$ cat src/rtl/regfile_pkg.sv
// Shared register-file parameters and the writeback priority-state type.
package regfile_pkg;

  localparam int REG_ADDR_W = 5;
  localparam int REG_DATA_W = 32;
  localparam int NUM_REGS   = 32;

  typedef logic [REG_ADDR_W-1:0] reg_addr_t;
  typedef logic [REG_DATA_W-1:0] reg_data_t;

  // Names the requester that wins the next tie.
  typedef enum logic {
    PRI_ALU = 1'b0,
    PRI_MEM = 1'b1
  } pri_e;

endpackage

$ cat src/rtl/regfile_wb_arbiter_if.sv
// Bundle of writeback requests, issue/hazard-check signals and write-port outputs.
interface regfile_wb_arbiter_if;
  import regfile_pkg::*;

  logic             alu_valid;
  logic             alu_ready;
  reg_addr_t        alu_addr;
  reg_data_t        alu_data;

  logic             mem_valid;
  logic             mem_ready;
  reg_addr_t        mem_addr;
  reg_data_t        mem_data;

  logic             iss_valid;
  reg_addr_t        iss_addr;

  reg_addr_t        chk_addr1;
  reg_addr_t        chk_addr2;
  logic             hazard1;
  logic             hazard2;

  logic             reg_write;
  reg_addr_t        write_addr;
  reg_data_t        write_data;

  logic [NUM_REGS-1:0] busy;
  logic [15:0]      conflict_cnt;

  // Pipeline side: drives requests, issue and check addresses.
  modport master (
    output alu_valid, alu_addr, alu_data,
    output mem_valid, mem_addr, mem_data,
    output iss_valid, iss_addr, chk_addr1, chk_addr2,
    input  alu_ready, mem_ready, hazard1, hazard2,
    input  reg_write, write_addr, write_data, busy, conflict_cnt
  );

  // Arbiter side.
  modport slave (
    input  alu_valid, alu_addr, alu_data,
    input  mem_valid, mem_addr, mem_data,
    input  iss_valid, iss_addr, chk_addr1, chk_addr2,
    output alu_ready, mem_ready, hazard1, hazard2,
    output reg_write, write_addr, write_data, busy, conflict_cnt
  );

endinterface

$ cat src/rtl/regfile_wb_arbiter_rr_arbiter2.sv
// Two-input arbiter (ALU vs MEM) with round-robin or fixed MEM priority.
module rr_arbiter2
  import regfile_pkg::*;
#(
  parameter bit FIXED_PRIO = 1'b0
) (
  input  logic clk,
  input  logic reset_n,
  input  logic req_alu_i,
  input  logic req_mem_i,
  output logic gnt_alu_o,
  output logic gnt_mem_o
);

  pri_e state_q;
  pri_e state_d;

  // Grant and next priority; grants are suppressed while in reset.
  always_comb begin
    gnt_alu_o = 1'b0;
    gnt_mem_o = 1'b0;
    state_d   = state_q;
    if (reset_n) begin
      if (req_alu_i && !req_mem_i) begin
        gnt_alu_o = 1'b1;
      end else if (!req_alu_i && req_mem_i) begin
        gnt_mem_o = 1'b1;
      end else if (req_alu_i && req_mem_i) begin
        if (FIXED_PRIO || state_q == PRI_MEM) begin
          gnt_mem_o = 1'b1;
        end else begin
          gnt_alu_o = 1'b1;
        end
      end
      // Fixed priority never leaves PRI_ALU.
      if (!FIXED_PRIO) begin
        if (gnt_alu_o) begin
          state_d = PRI_MEM;
        end else if (gnt_mem_o) begin
          state_d = PRI_ALU;
        end
      end
    end
  end

  // Priority state register.
  always_ff @(posedge clk) begin
    if (!reset_n) begin
      state_q <= PRI_ALU;
    end else begin
      state_q <= state_d;
    end
  end

endmodule

$ cat src/rtl/regfile_wb_arbiter.sv
// Writeback arbiter: picks ALU or MEM result, registers the write port,
// tracks pending destinations and counts contention cycles.
module regfile_wb_arbiter
  import regfile_pkg::*;
#(
  parameter bit FIXED_PRIO = 1'b0
) (
  input  logic                 clk,
  input  logic                 reset_n,
  regfile_wb_arbiter_if.slave  bus
);

  logic          alu_gnt;
  logic          mem_gnt;
  logic          xfer;
  reg_addr_t     xfer_addr;
  reg_data_t     xfer_data;

  logic          reg_write_q,  reg_write_d;
  reg_addr_t     write_addr_q, write_addr_d;
  reg_data_t     write_data_q, write_data_d;
  logic [NUM_REGS-1:0] busy_q, busy_d;
  logic [15:0]   cnt_q, cnt_d;

  rr_arbiter2 #(
    .FIXED_PRIO (FIXED_PRIO)
  ) u_arb (
    .clk       (clk),
    .reset_n   (reset_n),
    .req_alu_i (bus.alu_valid),
    .req_mem_i (bus.mem_valid),
    .gnt_alu_o (alu_gnt),
    .gnt_mem_o (mem_gnt)
  );

  assign xfer      = alu_gnt | mem_gnt;
  assign xfer_addr = mem_gnt ? bus.mem_addr : bus.alu_addr;
  assign xfer_data = mem_gnt ? bus.mem_data : bus.alu_data;

  assign bus.alu_ready    = alu_gnt;
  assign bus.mem_ready    = mem_gnt;
  assign bus.hazard1      = reset_n & busy_q[bus.chk_addr1];
  assign bus.hazard2      = reset_n & busy_q[bus.chk_addr2];
  assign bus.reg_write    = reg_write_q;
  assign bus.write_addr   = write_addr_q;
  assign bus.write_data   = write_data_q;
  assign bus.busy         = busy_q;
  assign bus.conflict_cnt = cnt_q;

  // Next write port, scoreboard and contention counter.
  always_comb begin
    reg_write_d  = 1'b0;
    write_addr_d = write_addr_q;
    write_data_d = write_data_q;
    busy_d       = busy_q;
    cnt_d        = cnt_q;
    if (xfer) begin
      write_addr_d = xfer_addr;
      write_data_d = xfer_data;
      reg_write_d  = (xfer_addr != '0);
      if (xfer_addr != '0) begin
        busy_d[xfer_addr] = 1'b0;
      end
    end
    // Issue is applied after the clear: a same-cycle issue is the younger event.
    if (bus.iss_valid && bus.iss_addr != '0) begin
      busy_d[bus.iss_addr] = 1'b1;
    end
    busy_d[0] = 1'b0;
    if (bus.alu_valid && bus.mem_valid && cnt_q != 16'hFFFF) begin
      cnt_d = cnt_q + 16'd1;
    end
  end

  // State registers with synchronous reset.
  always_ff @(posedge clk) begin
    if (!reset_n) begin
      reg_write_q  <= 1'b0;
      write_addr_q <= '0;
      write_data_q <= '0;
      busy_q       <= '0;
      cnt_q        <= '0;
    end else begin
      reg_write_q  <= reg_write_d;
      write_addr_q <= write_addr_d;
      write_data_q <= write_data_d;
      busy_q       <= busy_d;
      cnt_q        <= cnt_d;
    end
  end

endmodule

$ cat src/flat_wrapper.sv
// flat-port wrapper written by rule: the top's interface ports become plain ports
module regfile_wb_arbiter_flat import regfile_pkg::*;
#(
  parameter bit FIXED_PRIO = 1'b0
)
  (clk, reset_n, bus_alu_valid, bus_alu_addr, bus_alu_data, bus_mem_valid, bus_mem_addr, bus_mem_data, bus_iss_valid, bus_iss_addr, bus_chk_addr1, bus_chk_addr2, bus_alu_ready, bus_mem_ready, bus_hazard1, bus_hazard2, bus_reg_write, bus_write_addr, bus_write_data, bus_busy, bus_conflict_cnt);
  regfile_wb_arbiter_if bus_i ();
  input  logic clk;
  input  logic reset_n;
  input wire logic [$bits(bus_i.alu_valid)-1:0] bus_alu_valid;
  input wire logic [$bits(bus_i.alu_addr)-1:0] bus_alu_addr;
  input wire logic [$bits(bus_i.alu_data)-1:0] bus_alu_data;
  input wire logic [$bits(bus_i.mem_valid)-1:0] bus_mem_valid;
  input wire logic [$bits(bus_i.mem_addr)-1:0] bus_mem_addr;
  input wire logic [$bits(bus_i.mem_data)-1:0] bus_mem_data;
  input wire logic [$bits(bus_i.iss_valid)-1:0] bus_iss_valid;
  input wire logic [$bits(bus_i.iss_addr)-1:0] bus_iss_addr;
  input wire logic [$bits(bus_i.chk_addr1)-1:0] bus_chk_addr1;
  input wire logic [$bits(bus_i.chk_addr2)-1:0] bus_chk_addr2;
  output wire logic [$bits(bus_i.alu_ready)-1:0] bus_alu_ready;
  output wire logic [$bits(bus_i.mem_ready)-1:0] bus_mem_ready;
  output wire logic [$bits(bus_i.hazard1)-1:0] bus_hazard1;
  output wire logic [$bits(bus_i.hazard2)-1:0] bus_hazard2;
  output wire logic [$bits(bus_i.reg_write)-1:0] bus_reg_write;
  output wire logic [$bits(bus_i.write_addr)-1:0] bus_write_addr;
  output wire logic [$bits(bus_i.write_data)-1:0] bus_write_data;
  output wire logic [$bits(bus_i.busy)-1:0] bus_busy;
  output wire logic [$bits(bus_i.conflict_cnt)-1:0] bus_conflict_cnt;
  assign bus_i.alu_valid = bus_alu_valid;
  assign bus_i.alu_addr = bus_alu_addr;
  assign bus_i.alu_data = bus_alu_data;
  assign bus_i.mem_valid = bus_mem_valid;
  assign bus_i.mem_addr = bus_mem_addr;
  assign bus_i.mem_data = bus_mem_data;
  assign bus_i.iss_valid = bus_iss_valid;
  assign bus_i.iss_addr = bus_iss_addr;
  assign bus_i.chk_addr1 = bus_chk_addr1;
  assign bus_i.chk_addr2 = bus_chk_addr2;
  assign bus_alu_ready = bus_i.alu_ready;
  assign bus_mem_ready = bus_i.mem_ready;
  assign bus_hazard1 = bus_i.hazard1;
  assign bus_hazard2 = bus_i.hazard2;
  assign bus_reg_write = bus_i.reg_write;
  assign bus_write_addr = bus_i.write_addr;
  assign bus_write_data = bus_i.write_data;
  assign bus_busy = bus_i.busy;
  assign bus_conflict_cnt = bus_i.conflict_cnt;
  regfile_wb_arbiter #(.FIXED_PRIO(FIXED_PRIO)) u_core (.clk(clk), .reset_n(reset_n), .bus(bus_i));
endmodule
$ cat config.mk
export PLATFORM = asap7
export DESIGN_NAME = regfile_wb_arbiter_flat
export DESIGN_NICKNAME = d
export VERILOG_FILES = /design/src/rtl/regfile_pkg.sv /design/src/rtl/regfile_wb_arbiter_if.sv /design/src/rtl/regfile_wb_arbiter_rr_arbiter2.sv /design/src/rtl/regfile_wb_arbiter.sv /design/src/flat_wrapper.sv
export SDC_FILE = /design/constraint.sdc
export NUM_CORES = 1
export LEC_CHECK = 0
export BUFFER_PORTS_ARGS = -buffer_cell BUFx4_ASAP7_75t_R
export CORE_AREA = 1 1 13.2 14.6
export CORNER = WC
export DETAILED_ROUTE_END_ITERATION = 7
export DIE_AREA = 0 0 14.2 15.6
export GPL_ROUTABILITY_DRIVEN = 0
export PLACE_DENSITY_LB_ADDON = 0.3
export RECOVER_POWER = 25
export SLEW_MARGIN = 10
export SYNTH_ARGS = -nofsm -noshare
export SYNTH_HDL_FRONTEND = slang
export SYNTH_SLANG_ARGS = --single-unit
$ cat constraint.sdc
# times in ps, capacitances in fF
create_clock -name clk -period 910 [get_ports clk]
set_input_delay 273 -clock clk [delete_from_list [all_inputs] [get_ports clk]]
set_output_delay 273 -clock clk [all_outputs]
set_load 5 [all_outputs]
Word level (Yosys, flattened, before mapping):

Cells that the tools add are included.

* $add $sub $neg: 1
* $mul: 0
* divide/modulo/power cells: 0
* $lt $le $gt $ge: 6
* eq/ne operators: 1
* shift operators: 0
* mux-type cells: 27
* bitwise operators: 6
* reduce and logical (&&, ||, !) cells: 13

Operators with widths (count)
* 32-bit two-way mux: 4
* 32-bit bitwise AND: 1
* 32-bit inverter: 1
* 32-bit bitwise OR: 1
* 5-bit by 6-bit less-than comparator with 1-bit output, second input constant: 4
* 1-bit two-way mux: 18
* 16-bit by 1-bit adder with 16-bit output, second input constant: 1
* 16-bit inequality test, second input constant: 1
* 1-bit binary-select mux with 5-bit select: 2
* 1-bit demux with 5-bit select: 2
* 5-bit by 1-bit >= comparator with 1-bit output, second input constant: 2
* 5-bit nonzero test: 2
* 1-bit logical AND: 7
* 5-bit two-way mux: 1
* 1-bit bitwise AND: 2
* 1-bit zero test: 2
* 2-bit AND reduction: 1
* 2-bit nonzero test: 1
* 1-bit bitwise OR: 1

* register bits: 87
* bits in latches: 0
* bits in writable memories: 0
* bits in read-only memories: 0
* bits of input ports: 94
* output and inout bits: 90
* word-level logic and storage cells: 61
* memories kept: 0

Depth between registers and ports, before layout:

Gate-level depths: netlist of run 1.

* depth after elaboration: 17
* mapped depth: 9

Cells and area by module:

From an unflattened synthesis of run 1, not the netlist that was laid out.

* cell total of the unflattened synthesis: 706
* area total of the unflattened synthesis: 79.024 µm²

Modules (own cells, without submodules)
* regfile_wb_arbiter: instances 1, cells each 697, area an instance 77.974 µm², seq. area each 24.786 µm²
* rr_arbiter2: instances 1, cells each 9, area an instance 1.050 µm², seq. area each 0.292 µm²

Worst setup path after synthesis of run 1:

Ideal clock, no wire load.

* path kind: input port to output port
* start point: in bus_chk_addr1[1]
* end point: out bus_hazard1
* data arrival time: 583.3 ps
* required time: 637.0 ps
* path slack: 53.7 ps
* cell stages on the path: 6
* path buffers: 2
* path through: BUFx2 > BUFx2 > OA211x2 > OA21x2 > OR5x1 > AND4x1

* cells in the longest elaborated chain, start to end: 3

Ends and longest elaborated chain
* start: declaration: RTL line flat_wrapper.sv:18 `input wire logic [$bits(bus_i.chk_addr1)-1:0] bus_chk_addr1;`
* 1-bit binary-select mux with 5-bit select: RTL line regfile_wb_arbiter.sv:42 `assign bus.hazard1 = reset_n & busy_q[bus.chk_addr1];`
* 1-bit two-way mux (implied by the code): RTL line regfile_wb_arbiter.sv:42
* 1-bit bitwise AND: RTL line regfile_wb_arbiter.sv:42
* end: declaration: RTL line flat_wrapper.sv:22 `output wire logic [$bits(bus_i.hazard1)-1:0] bus_hazard1;`

Every way passes these cells. The select of a mux whose other input is x is not followed.

Worst setup path after layout of run 1:

* start point: in bus_chk_addr2[1]
* end point: out bus_hazard2

* cells in the longest elaborated chain, start to end: 3

Ends and longest elaborated chain
* start: declaration: RTL line flat_wrapper.sv:19 `input wire logic [$bits(bus_i.chk_addr2)-1:0] bus_chk_addr2;`
* 1-bit binary-select mux with 5-bit select: RTL line regfile_wb_arbiter.sv:43 `assign bus.hazard2 = reset_n & busy_q[bus.chk_addr2];`
* 1-bit two-way mux (implied by the code): RTL line regfile_wb_arbiter.sv:43
* 1-bit bitwise AND: RTL line regfile_wb_arbiter.sv:43
* end: declaration: RTL line flat_wrapper.sv:23 `output wire logic [$bits(bus_i.hazard2)-1:0] bus_hazard2;`

Every way passes these cells. The select of a mux whose other input is x is not followed.

==> results_dict.tcl, run 1 <==
set metrics [dict create \
    outcome "finished clean" \
    cts_resized 0 \
    rsz0062_at_grt "false" \
    nFillCells 876 \
    finalNetCount 857 \
    synth_top_area_share_pct 34.0 \
    power_density_nw_per_um2 2310 \
    synth_cells 638 \
    yosysSeqAreaShare_pct 34.0 \
    drt-vias-per-instance 7.13 \
    critPathKind "input pin to output port" \
    multi_input_area_um2 38.3 \
    sw_frac_of_total_pct 27.3 \
    ir_drop_v 0.00103 \
    clk_latency_ps 95 \
    leakagePower_nw 1260 \
    grt_usage_pct 9.92 \
    worst_slack_ps 14.8 \
    max_stage_delay_ps 71 \
    top_usage_layer "M2" \
    floorplan.initialDensity_pct 45.0 \
    avgSynthCellArea_um2 0.116 \
    fin_tns_setup_ps 0 \
    async_flop_share_pct 0 \
    regArea_um2 25.1 \
    routedWlPerCell_um 2.10 \
    grt_pass1_vias 5953 \
    clkSinkCount 86 \
    dp_hpwl_mm 1.47 \
    rrSetupSlack_ps 431 \
    p_switching_w 0.0000584 \
    synth_nets 732 \
    area_delta_synth_final_pct 25.4 \
    r2r_cells 6 \
    grt_util_m4_pct 5.95 \
    cp_max_fo 29 \
    yosys_most_used_dff "DFFHQNx1" \
    min_path_cells 2 \
    hold_buffers 0 \
    ys_ff_latch 86 \
    critPathBufInv 2 \
    synth_cell_types 35 \
    p_comb_share_pct 24.0 \
    cp_top_family "simple AND/OR/NAND/NOR gates" \
    postCtsSetupRepairBufs 0 \
    drive_gt1_share_pct 37.0 \
    cp.depth 7 \
    vias 6187 \
    hold_violations 0 \
    die_y_um 15.6 \
    core-area_um2 164 \
    tightestPinTransition_ps 258 \
    dr.pass1.iters 4 \
    syn_area_um2 73.7 \
    cts_root_buffer "BUFx4" \
    ys_top_cells_by_count "106 x INVx1, 86 x DFFHQNx1, 71 x BUFx2" \
    yosysMostFrequentCell "INVx1" \
    ys_warn_count 1 \
    antennaDiodeCount 0 \
    timing.final.crit_period_ps 895 \
    dieArea_um2 222 \
    place_ws_ps 19.4 \
    setup_violations 0 \
    use_m2_pct 19.8 \
    drt_wl_total_mm 1.83 \
    power.internal_w 0.000154 \
    first_iter_violations 139 \
    cts_max_level 3 \
    drc 0 \
    cts_inserted_buffers 9 \
    yosys-top-cells-area "DFFHQNx1 34%, BUFx2 7.0%, AO22x1 6.4%, INVx1 6.3%, AND3x1 6.2%" \
    path_cells "BUFx4 -> NAND2x1 -> OA211x2 -> OA211x2 -> OR5x1 -> AND4x1 -> BUFx4" \
    end_kind "output port" \
    finalClockSkew_ps 6.37 \
    grt_pass1_wl_mm 2.82 \
    max_cap_violations 0 \
    seqPwrFrac_pct 43.8 \
    worstPathRequired_ps 637 \
    grt_start_max_net_pins 45 \
    tritoncts "built" \
    clockPowerShare_pct 32.2 \
    max_freq_mhz 1120 \
    arrival_ps 622 \
    numPortBuffers 182 \
    path_clk_slew_ps 38 \
    ant_nets 0 \
    clockBufferDepth 2 \
    hold_path.class "flip-flop to flip-flop" \
    cpMaxStageDelayCell "OR5x1" \
    grt_use_m3_pct 19.3 \
    maxSlewHeadroom_pct 19.4 \
    slew_violations 0 \
    finalCritPeriodShare_pct 98.4 \
    grt-ovfl-total 0 \
    num_rows 50 \
    fp.dieW_um 14.2 \
    synth_area_leader_cell "DFFHQNx1" \
    crit_path_start_kind "input pin" \
    ios 184 \
]
==> power groups by stage <==
stage / clock [W] / combinational [W] / sequential, W
2_1_floorplan: 0 / 0.0000336 / 0.0000972
3_3_place_gp: 0 / 0.0000508 / 0.0000974
3_5_place_dp: 0 / 0.0000514 / 0.0000973
4_1_cts: 0.0000700 / 0.0000515 / 0.0000937
5_1_grt: 0.0000723 / 0.0000535 / 0.0000938
6_report: 0.0000689 / 0.0000514 / 0.0000937
==> cell families after synthesis <==
logic type / after synthesis / synth area share [%]
buffers and inverters: 182 / 14.0
AOI/OAI and AO/OA: 180 / 28.0
xor gates and xnor gates: 2 / 0.435
and+or+nand+nor: 187 / 23.5
other: 1 / 0.0593
DFF: 86 / 34.0
==> cells in the final DEF (no fill, tap or decap), drive strengths merged <==
| master | n |
|---|---|
| BUF | 203 |
| INV | 109 |
| DFFHQN | 86 |
| AND3 | 52 |
| AO21 | 44 |
| OA211 | 37 |
| NAND2 | 37 |
| AO22 | 36 |
| OR3 | 34 |
| AO32 | 28 |
| OR4 | 12 |
| NOR2 | 11 |
| OA21 | 10 |
| AND2 | 9 |
| AND4 | 9 |
| OAI21 | 9 |
| OR5 | 9 |
| AOI21 | 7 |
| AND5 | 6 |
| OR2 | 6 |
| OA31 | 3 |
| AO33 | 3 |
| OA222 | 2 |
| NOR3 | 2 |
| XNOR2 | 2 |
| AO221 | 1 |
| TIELO | 1 |
==> state kept, by name (all words and copies together), names as in the netlist <==
register / count
u_core.bus.write_data: 32
u_core.bus.busy: 31
u_core.bus.conflict_cnt: 16
u_core.bus.write_addr: 5
u_core.bus.reg_write: 1
u_core.u_arb.state_q: 1
==> final cells by class <==
class | instances | area share (%)
Multi-Input combinational cell | 369 | 41.4
Sequential cell | 86 | 27.1
Tie cell | 1 | 0.0473
Clock buffer | 14 | 2.37
Tap cell | 100 | 3.15
Inverter | 107 | 5.08
Clock inverter | 2 | 0.189
Timing Repair Buffer | 189 | 20.6
==> path summary, 6_finish.rpt <==
check                                 from                  endpoint
setup / recovery          bus_chk_addr2[1]               bus_hazard2
hold / removal    u_core.bus.write_addr[4]  u_core.bus.write_addr[4]
setup reg to reg      u_core.u_arb.state_q       u_core.bus.busy[30]
hold reg to reg   u_core.bus.write_addr[4]  u_core.bus.write_addr[4]
==> worst register-to-register path, stage delays in order (launching register included) <==
cell      delay [ps]
DFFHQNx1         103
AND2x2            58
OR3x1             54
BUFx2             57
AO21x1            75
OR4x1             70
AO33x2            60
==> layer usage <==
layer | share of wire, % | up-vias | wire length, um
M1 | - | 2487 | -
M2 | 34 | 3161 | 628
M3 | 46 | 443 | 842
M4 | 15 | 96 | 270
M5 | 4.7 | 0 | 85
M6 | 0 | 0 | 0
M7 | 0 | - | 0
==> metrics by stage <==
stage               total power [W]  cell area (um2)  std cells  utilization (%)  hold slack [ps]
floorplan                  0.000131             73.7        638                -             89.9
global placement           0.000148             90.1        852             55.0             94.6
detailed placement         0.000149             90.1        852             55.0             95.6
CTS                        0.000215             92.5        868             56.4             95.5
global route               0.000220             92.5        868             56.4             98.5
finish                     0.000214             92.5        868             56.4             95.3
No activity file was read; power rests on OpenSTA's default activity.
==> inputs of run 2 (changes only) <==
REMOVE_ABC_BUFFERS = 1   (was unset)
==> run 2 against run 1 <==
Cell area hardly changed. Power is 0.20% lower. Global-route usage is 0.091 points higher. Critical path depth stayed put. Die area stayed put. Clock skew is 0.33 ps higher. Highest routed layer unchanged.
==> results_dict.tcl, run 2 (synthesized netlist as in run 1, its figures left out) <==
set metrics [dict create \
    num_rows 50 \
    antennaDiodeCount 0 \
    total_power_w 0.000214 \
    drive_gt1_share_pct 36.9 \
    arrival_ps 621 \
    cp_max_fo 29 \
    area_delta_synth_final_pct 25.4 \
    postCtsSetupRepairBufs 0 \
    routedWlPerCell_um 2.10 \
    numPortBuffers 182 \
    clkSinkCount 86 \
    maxSlewHeadroom_pct 23.5 \
    outcome "finished clean" \
    drc 0 \
    final_common_cell "BUFx4" \
    vias 6288 \
    setup_violations 0 \
    drt-vias-per-instance 7.25 \
    timing.final.crit_period_ps 894 \
    cts_root_buffer "BUFx4" \
    grt_pass1_vias 6061 \
    grt_start_max_net_pins 46 \
    hold_path.class "flip-flop to flip-flop" \
    cts_resized 0 \
    core-area_um2 164 \
    cts_inserted_buffers 9 \
    grt-ovfl-total 0 \
    clockBufferDepth 2 \
    die_y_um 15.6 \
    hold_buffers 0 \
    power.internal_w 0.000156 \
    ios 184 \
    dieArea_um2 222 \
    max_cap_violations 0 \
    grt_usage_pct 10.0 \
    layout_common_cells "191 x BUFx4, 106 x INVx1, 86 x DFFHQNx1, 52 x AND3x1, 44 x AO21x1" \
    seqPwrFrac_pct 43.9 \
    fin_tns_setup_ps 0 \
    dr.pass1.iters 4 \
    worstPathRequired_ps 637 \
    cts_max_level 3 \
    finalCritPeriodShare_pct 98.2 \
    slew_violations 0 \
    leakagePower_nw 1260 \
    ir_drop_v 0.000893 \
    tritoncts "built" \
    grt_pass1_wl_mm 2.86 \
    clockPowerShare_pct 32.0 \
    power_density_nw_per_um2 2310 \
    finalNetCount 857 \
    hold_violations 0 \
    ant_nets 0 \
    max_freq_mhz 1120 \
    crit_path_start_kind "input pin" \
    tightestPinTransition_ps 245 \
    drt_wl_total_mm 1.82 \
    p_comb_share_pct 24.1 \
    nFillCells 898 \
    first_iter_violations 196 \
    path_clk_slew_ps 39 \
    sw_frac_of_total_pct 26.1 \
    end_kind "output port" \
    worst_slack_ps 16.2 \
    finalClockSkew_ps 6.69 \
    floorplan.initialDensity_pct 45.0 \
    rsz0062_at_grt "false" \
    critPathKind "input pin to output port" \
    place_ws_ps 20.3 \
    fp.dieW_um 14.2 \
    p_switching_w 0.0000558 \
    dp_hpwl_mm 1.47 \
    clk_latency_ps 93 \
    largest_reg_flops 32 \
]
-- run 2: critical path, cell delays in order --
cell and delay [ps]:
BUFx4 64, NAND2x1 22, OA211x2 57, OA211x2 50, OR5x1 71, AND4x1 30
BUFx4 47
-- run 2: final timing paths --
path                         startpoint                         end  slack, ps  depth (start not counted)
max reg2reg        u_core.u_arb.state_q         u_core.bus.busy[30]        440                          6
min          u_core.bus.conflict_cnt[6]  u_core.bus.conflict_cnt[6]         94                          1
min reg2reg  u_core.bus.conflict_cnt[6]  u_core.bus.conflict_cnt[6]         94                          1
max                    bus_chk_addr2[1]                 bus_hazard2         16                          7
-- run 2: cell type report --
cell class	instances	area (um2)	area share, %
clock buffers	15	2.35	2.54
inverters	107	4.69	5.08
multi-input cells	369	38.3	41.4
flip-flops and latches	86	25.1	27.1
well taps	100	2.92	3.15
tie cells	1	0.0437	0.0473
repair buffers	189	19.1	20.6
-- run 2: per-layer routing --
| metal | routed length, um | vias up | track usage, % |
|---|---|---|---|
| M2 | 610 | 3267 | 19.5 |
| M4 | 239 | 106 | 5.55 |
| M7 | 0 | - | 0 |
| M5 | 106 | 0 | 4.11 |
| M6 | 0 | 0 | 0 |
| M1 | - | 2486 | - |
| M3 | 869 | 429 | 19.9 |
-- run 2: power by group through the flow --
stage	Clock, W	Sequential, W	Combinational (W)
2_1_floorplan	0	0.0000972	0.0000286
3_3_place_gp	0	0.0000974	0.0000509
3_5_place_dp	0	0.0000974	0.0000514
4_1_cts	0.0000689	0.0000938	0.0000515
5_1_grt	0.0000715	0.0000939	0.0000537
6_report	0.0000683	0.0000938	0.0000515
-- run 2: stage by stage --
stage,instances,hold slack (ps),cell area [um2],utilization (%)
2_1_floorplan,563,89.9,68.1,-
3_3_place_gp,852,93.3,90.1,55.0
3_5_place_dp,852,95.2,90.1,55.0
4_1_cts,867,95.4,92.5,56.4
5_1_grt,867,96.6,92.5,56.4
6_report,867,94.2,92.5,56.4
==> inputs of run 3 (changes only) <==
--- a/config.mk
+++ b/config.mk
@@ -8,6 +8,7 @@
 export BUFFER_PORTS_ARGS = -buffer_cell BUFx4_ASAP7_75t_R
-export CORE_AREA = 1 1 13.2 14.6
+export CORE_AREA = 1 1 10.1 19.3
 export CORNER = WC
+export CTS_CLUSTER_SIZE = 30
 export DETAILED_ROUTE_END_ITERATION = 7
-export DIE_AREA = 0 0 14.2 15.6
+export DIE_AREA = 0 0 11.1 20.3
 export GPL_ROUTABILITY_DRIVEN = 0
==> constraint.sdc (replaced) <==
# times in ps, capacitances in fF
create_clock -name clk -period 910 [get_ports clk]
set_input_delay 45.5 -clock clk [delete_from_list [all_inputs] [get_ports clk]]
set_output_delay 45.5 -clock clk [all_outputs]
set_load 5 [all_outputs]
==> run 3 against run 2 <==
Sequential power about the same. Utilization increased by 0.21 points. First-iteration DRC count unchanged. Clock power decreased by 10%. Clock-buffer cell count unchanged. Non-clock buffer count decreased by 4. Via count decreased by 0.38%. Critical endpoint is now bus_mem_ready. Largest cell class unchanged.
==> results_dict.tcl, run 3 (synthesized netlist as in run 1, its figures left out) <==
set metrics [dict create \
    dp_hpwl_mm 1.59 \
    setup_violations 0 \
    numPortBuffers 182 \
    cp-startpoint "u_core.u_arb.state_q" \
    rrSetupSlack_ps 400 \
    crit_path_start_kind "flip-flop" \
    fin_tns_setup_ps 0 \
    grt_start_max_net_pins 68 \
    layout_common_cells "191 x BUFx4, 106 x INVx1, 86 x DFFHQNx1, 52 x AND3x1, 44 x AO21x1" \
    tightestPinTransition_ps 195 \
    critPathKind "flip-flop to output port" \
    dr.pass1.iters 4 \
    slew_violations 0 \
    hold_violations 0 \
    cts_root_buffer "BUFx4" \
    max_freq_mhz 1920 \
    worstHoldStart "bus_iss_addr[0]" \
    wl_m3_mm 1.07 \
    hold_end "u_core.bus.busy[28]" \
    worstPathRequired_ps 865 \
    dieArea_um2 225 \
    reg2reg_from "u_core.u_arb.state_q" \
    power_density_nw_per_um2 2230 \
    cts_resized 0 \
    maxSlewHeadroom_pct 39.1 \
    outcome "finished clean" \
    max_cap_violations 0 \
    clockBufferDepth 2 \
    end_kind "output port" \
    min_path_cells 3 \
    ant_nets 0 \
    drt_wl_total_mm 1.92 \
    finalNetCount 853 \
    cp_max_fo 12 \
    cts_max_level 3 \
    path_clk_slew_ps 39 \
    nFillCells 889 \
    cpMaxStageDelayCell "DFFHQNx1" \
    grt-ovfl-total 0 \
    drive_gt1_share_pct 36.6 \
    postCtsSetupRepairBufs 0 \
    m2_length_um 539 \
    vias 6264 \
    hold_path.class "input pin to flip-flop" \
    r2r_cells 6 \
    fin_util_pct 56.6 \
    antennaDiodeCount 0 \
    hold_buffers 0 \
    worstReg2RegEnd "u_core.bus.write_data[6]" \
    clkSinkCount 86 \
    finalClockSkew_ps 6.49 \
    fp.dieW_um 11.1 \
    ios 184 \
    path_cells "AND2x2 -> OR3x1 -> INVx1 -> BUFx4" \
    arrival_ps 475 \
    clk_latency_ps 94 \
    first_iter_violations 196 \
    instances_no_fill 898 \
    largest_reg_flops 32 \
    die_y_um 20.3 \
    grt_pass1_vias 6065 \
    cts_inserted_buffers 9 \
    core-area_um2 164 \
    final_common_cell "BUFx4" \
    leakagePower_nw 1250 \
    area_delta_synth_final_pct 26.0 \
    wl_m4_um 191 \
    max_stage_delay_ps 102 \
    ir_drop_v 0.000954 \
    grt_usage_pct 10.3 \
    finalCritPeriodShare_pct 57.2 \
    grt_pass1_wl_mm 2.96 \
    final_area_um2 92.9 \
    place_area_um2 90.8 \
    num_rows 67 \
    timing.final.crit_period_ps 520 \
    floorplan.initialDensity_pct 44.9 \
    routedWlPerCell_um 2.14 \
    drt-vias-per-instance 6.98 \
    rsz0062_at_grt "false" \
    drc 0 \
    placed_cells 882 \
    tritoncts "built" \
]
[run 3: routing by layer]
layer / up-vias / share of wire (%) / GRT usage (%)
M7: - / 0 / 0
M6: 0 / 0 / 0
M2: 3275 / 28 / 16.0
M4: 100 / 10 / 4.66
M5: 0 / 5.9 / 4.45
M1: 2479 / - / -
M3: 410 / 56 / 24.3
[run 3: final cells by class]
type	instances	area, um2	area share (%)
multi-input cells	369	38.3	41.2
flip-flops and latches	86	25.1	27.0
repair buffers	185	18.8	20.2
inverters	107	4.69	5.05
well taps	134	3.91	4.21
clock buffers	15	1.98	2.13
clock inverters	1	0.0729	0.0785
tie cells	1	0.0437	0.0471
[run 3: where the power goes]
part | total [W] | internal, W | switching (W) | leakage [nW]
clock | 0.0000613 | 0.0000326 | 0.0000287 | 37.1
sequential | 0.0000938 | 0.0000921 | 0.00000139 | 228
combinational | 0.0000516 | 0.0000242 | 0.0000265 | 982
[run 3: worst max path at each step]
stage / depth (start not counted) / slack (ps) / to
floorplan: 4 / 369 / u_core.bus.write_data[0]
CTS: 4 / 388 / bus_mem_ready
finish: 4 / 390 / bus_mem_ready
global route: 4 / 369 / bus_mem_ready
detailed placement: 7 / 357 / u_core.bus.busy[8]
global placement: 7 / 365 / u_core.bus.busy[10]
[run 3: per-stage QoR]
stage	hold slack (ps)	setup slack [ps]	power [W]
2_1_floorplan	48.4	369	0.000126
3_3_place_gp	93.4	365	0.000148
3_5_place_dp	95.8	357	0.000149
4_1_cts	4.35	388	0.000207
5_1_grt	3.31	369	0.000212
6_report	5.86	390	0.000207
[run 3: critical path, delay by kind of cell, from the launching register on]
kind	cells	cell delay, ps
AND/OR/NAND/NOR	2	157
buffers and inverters	2	120
flip-flops	1	102
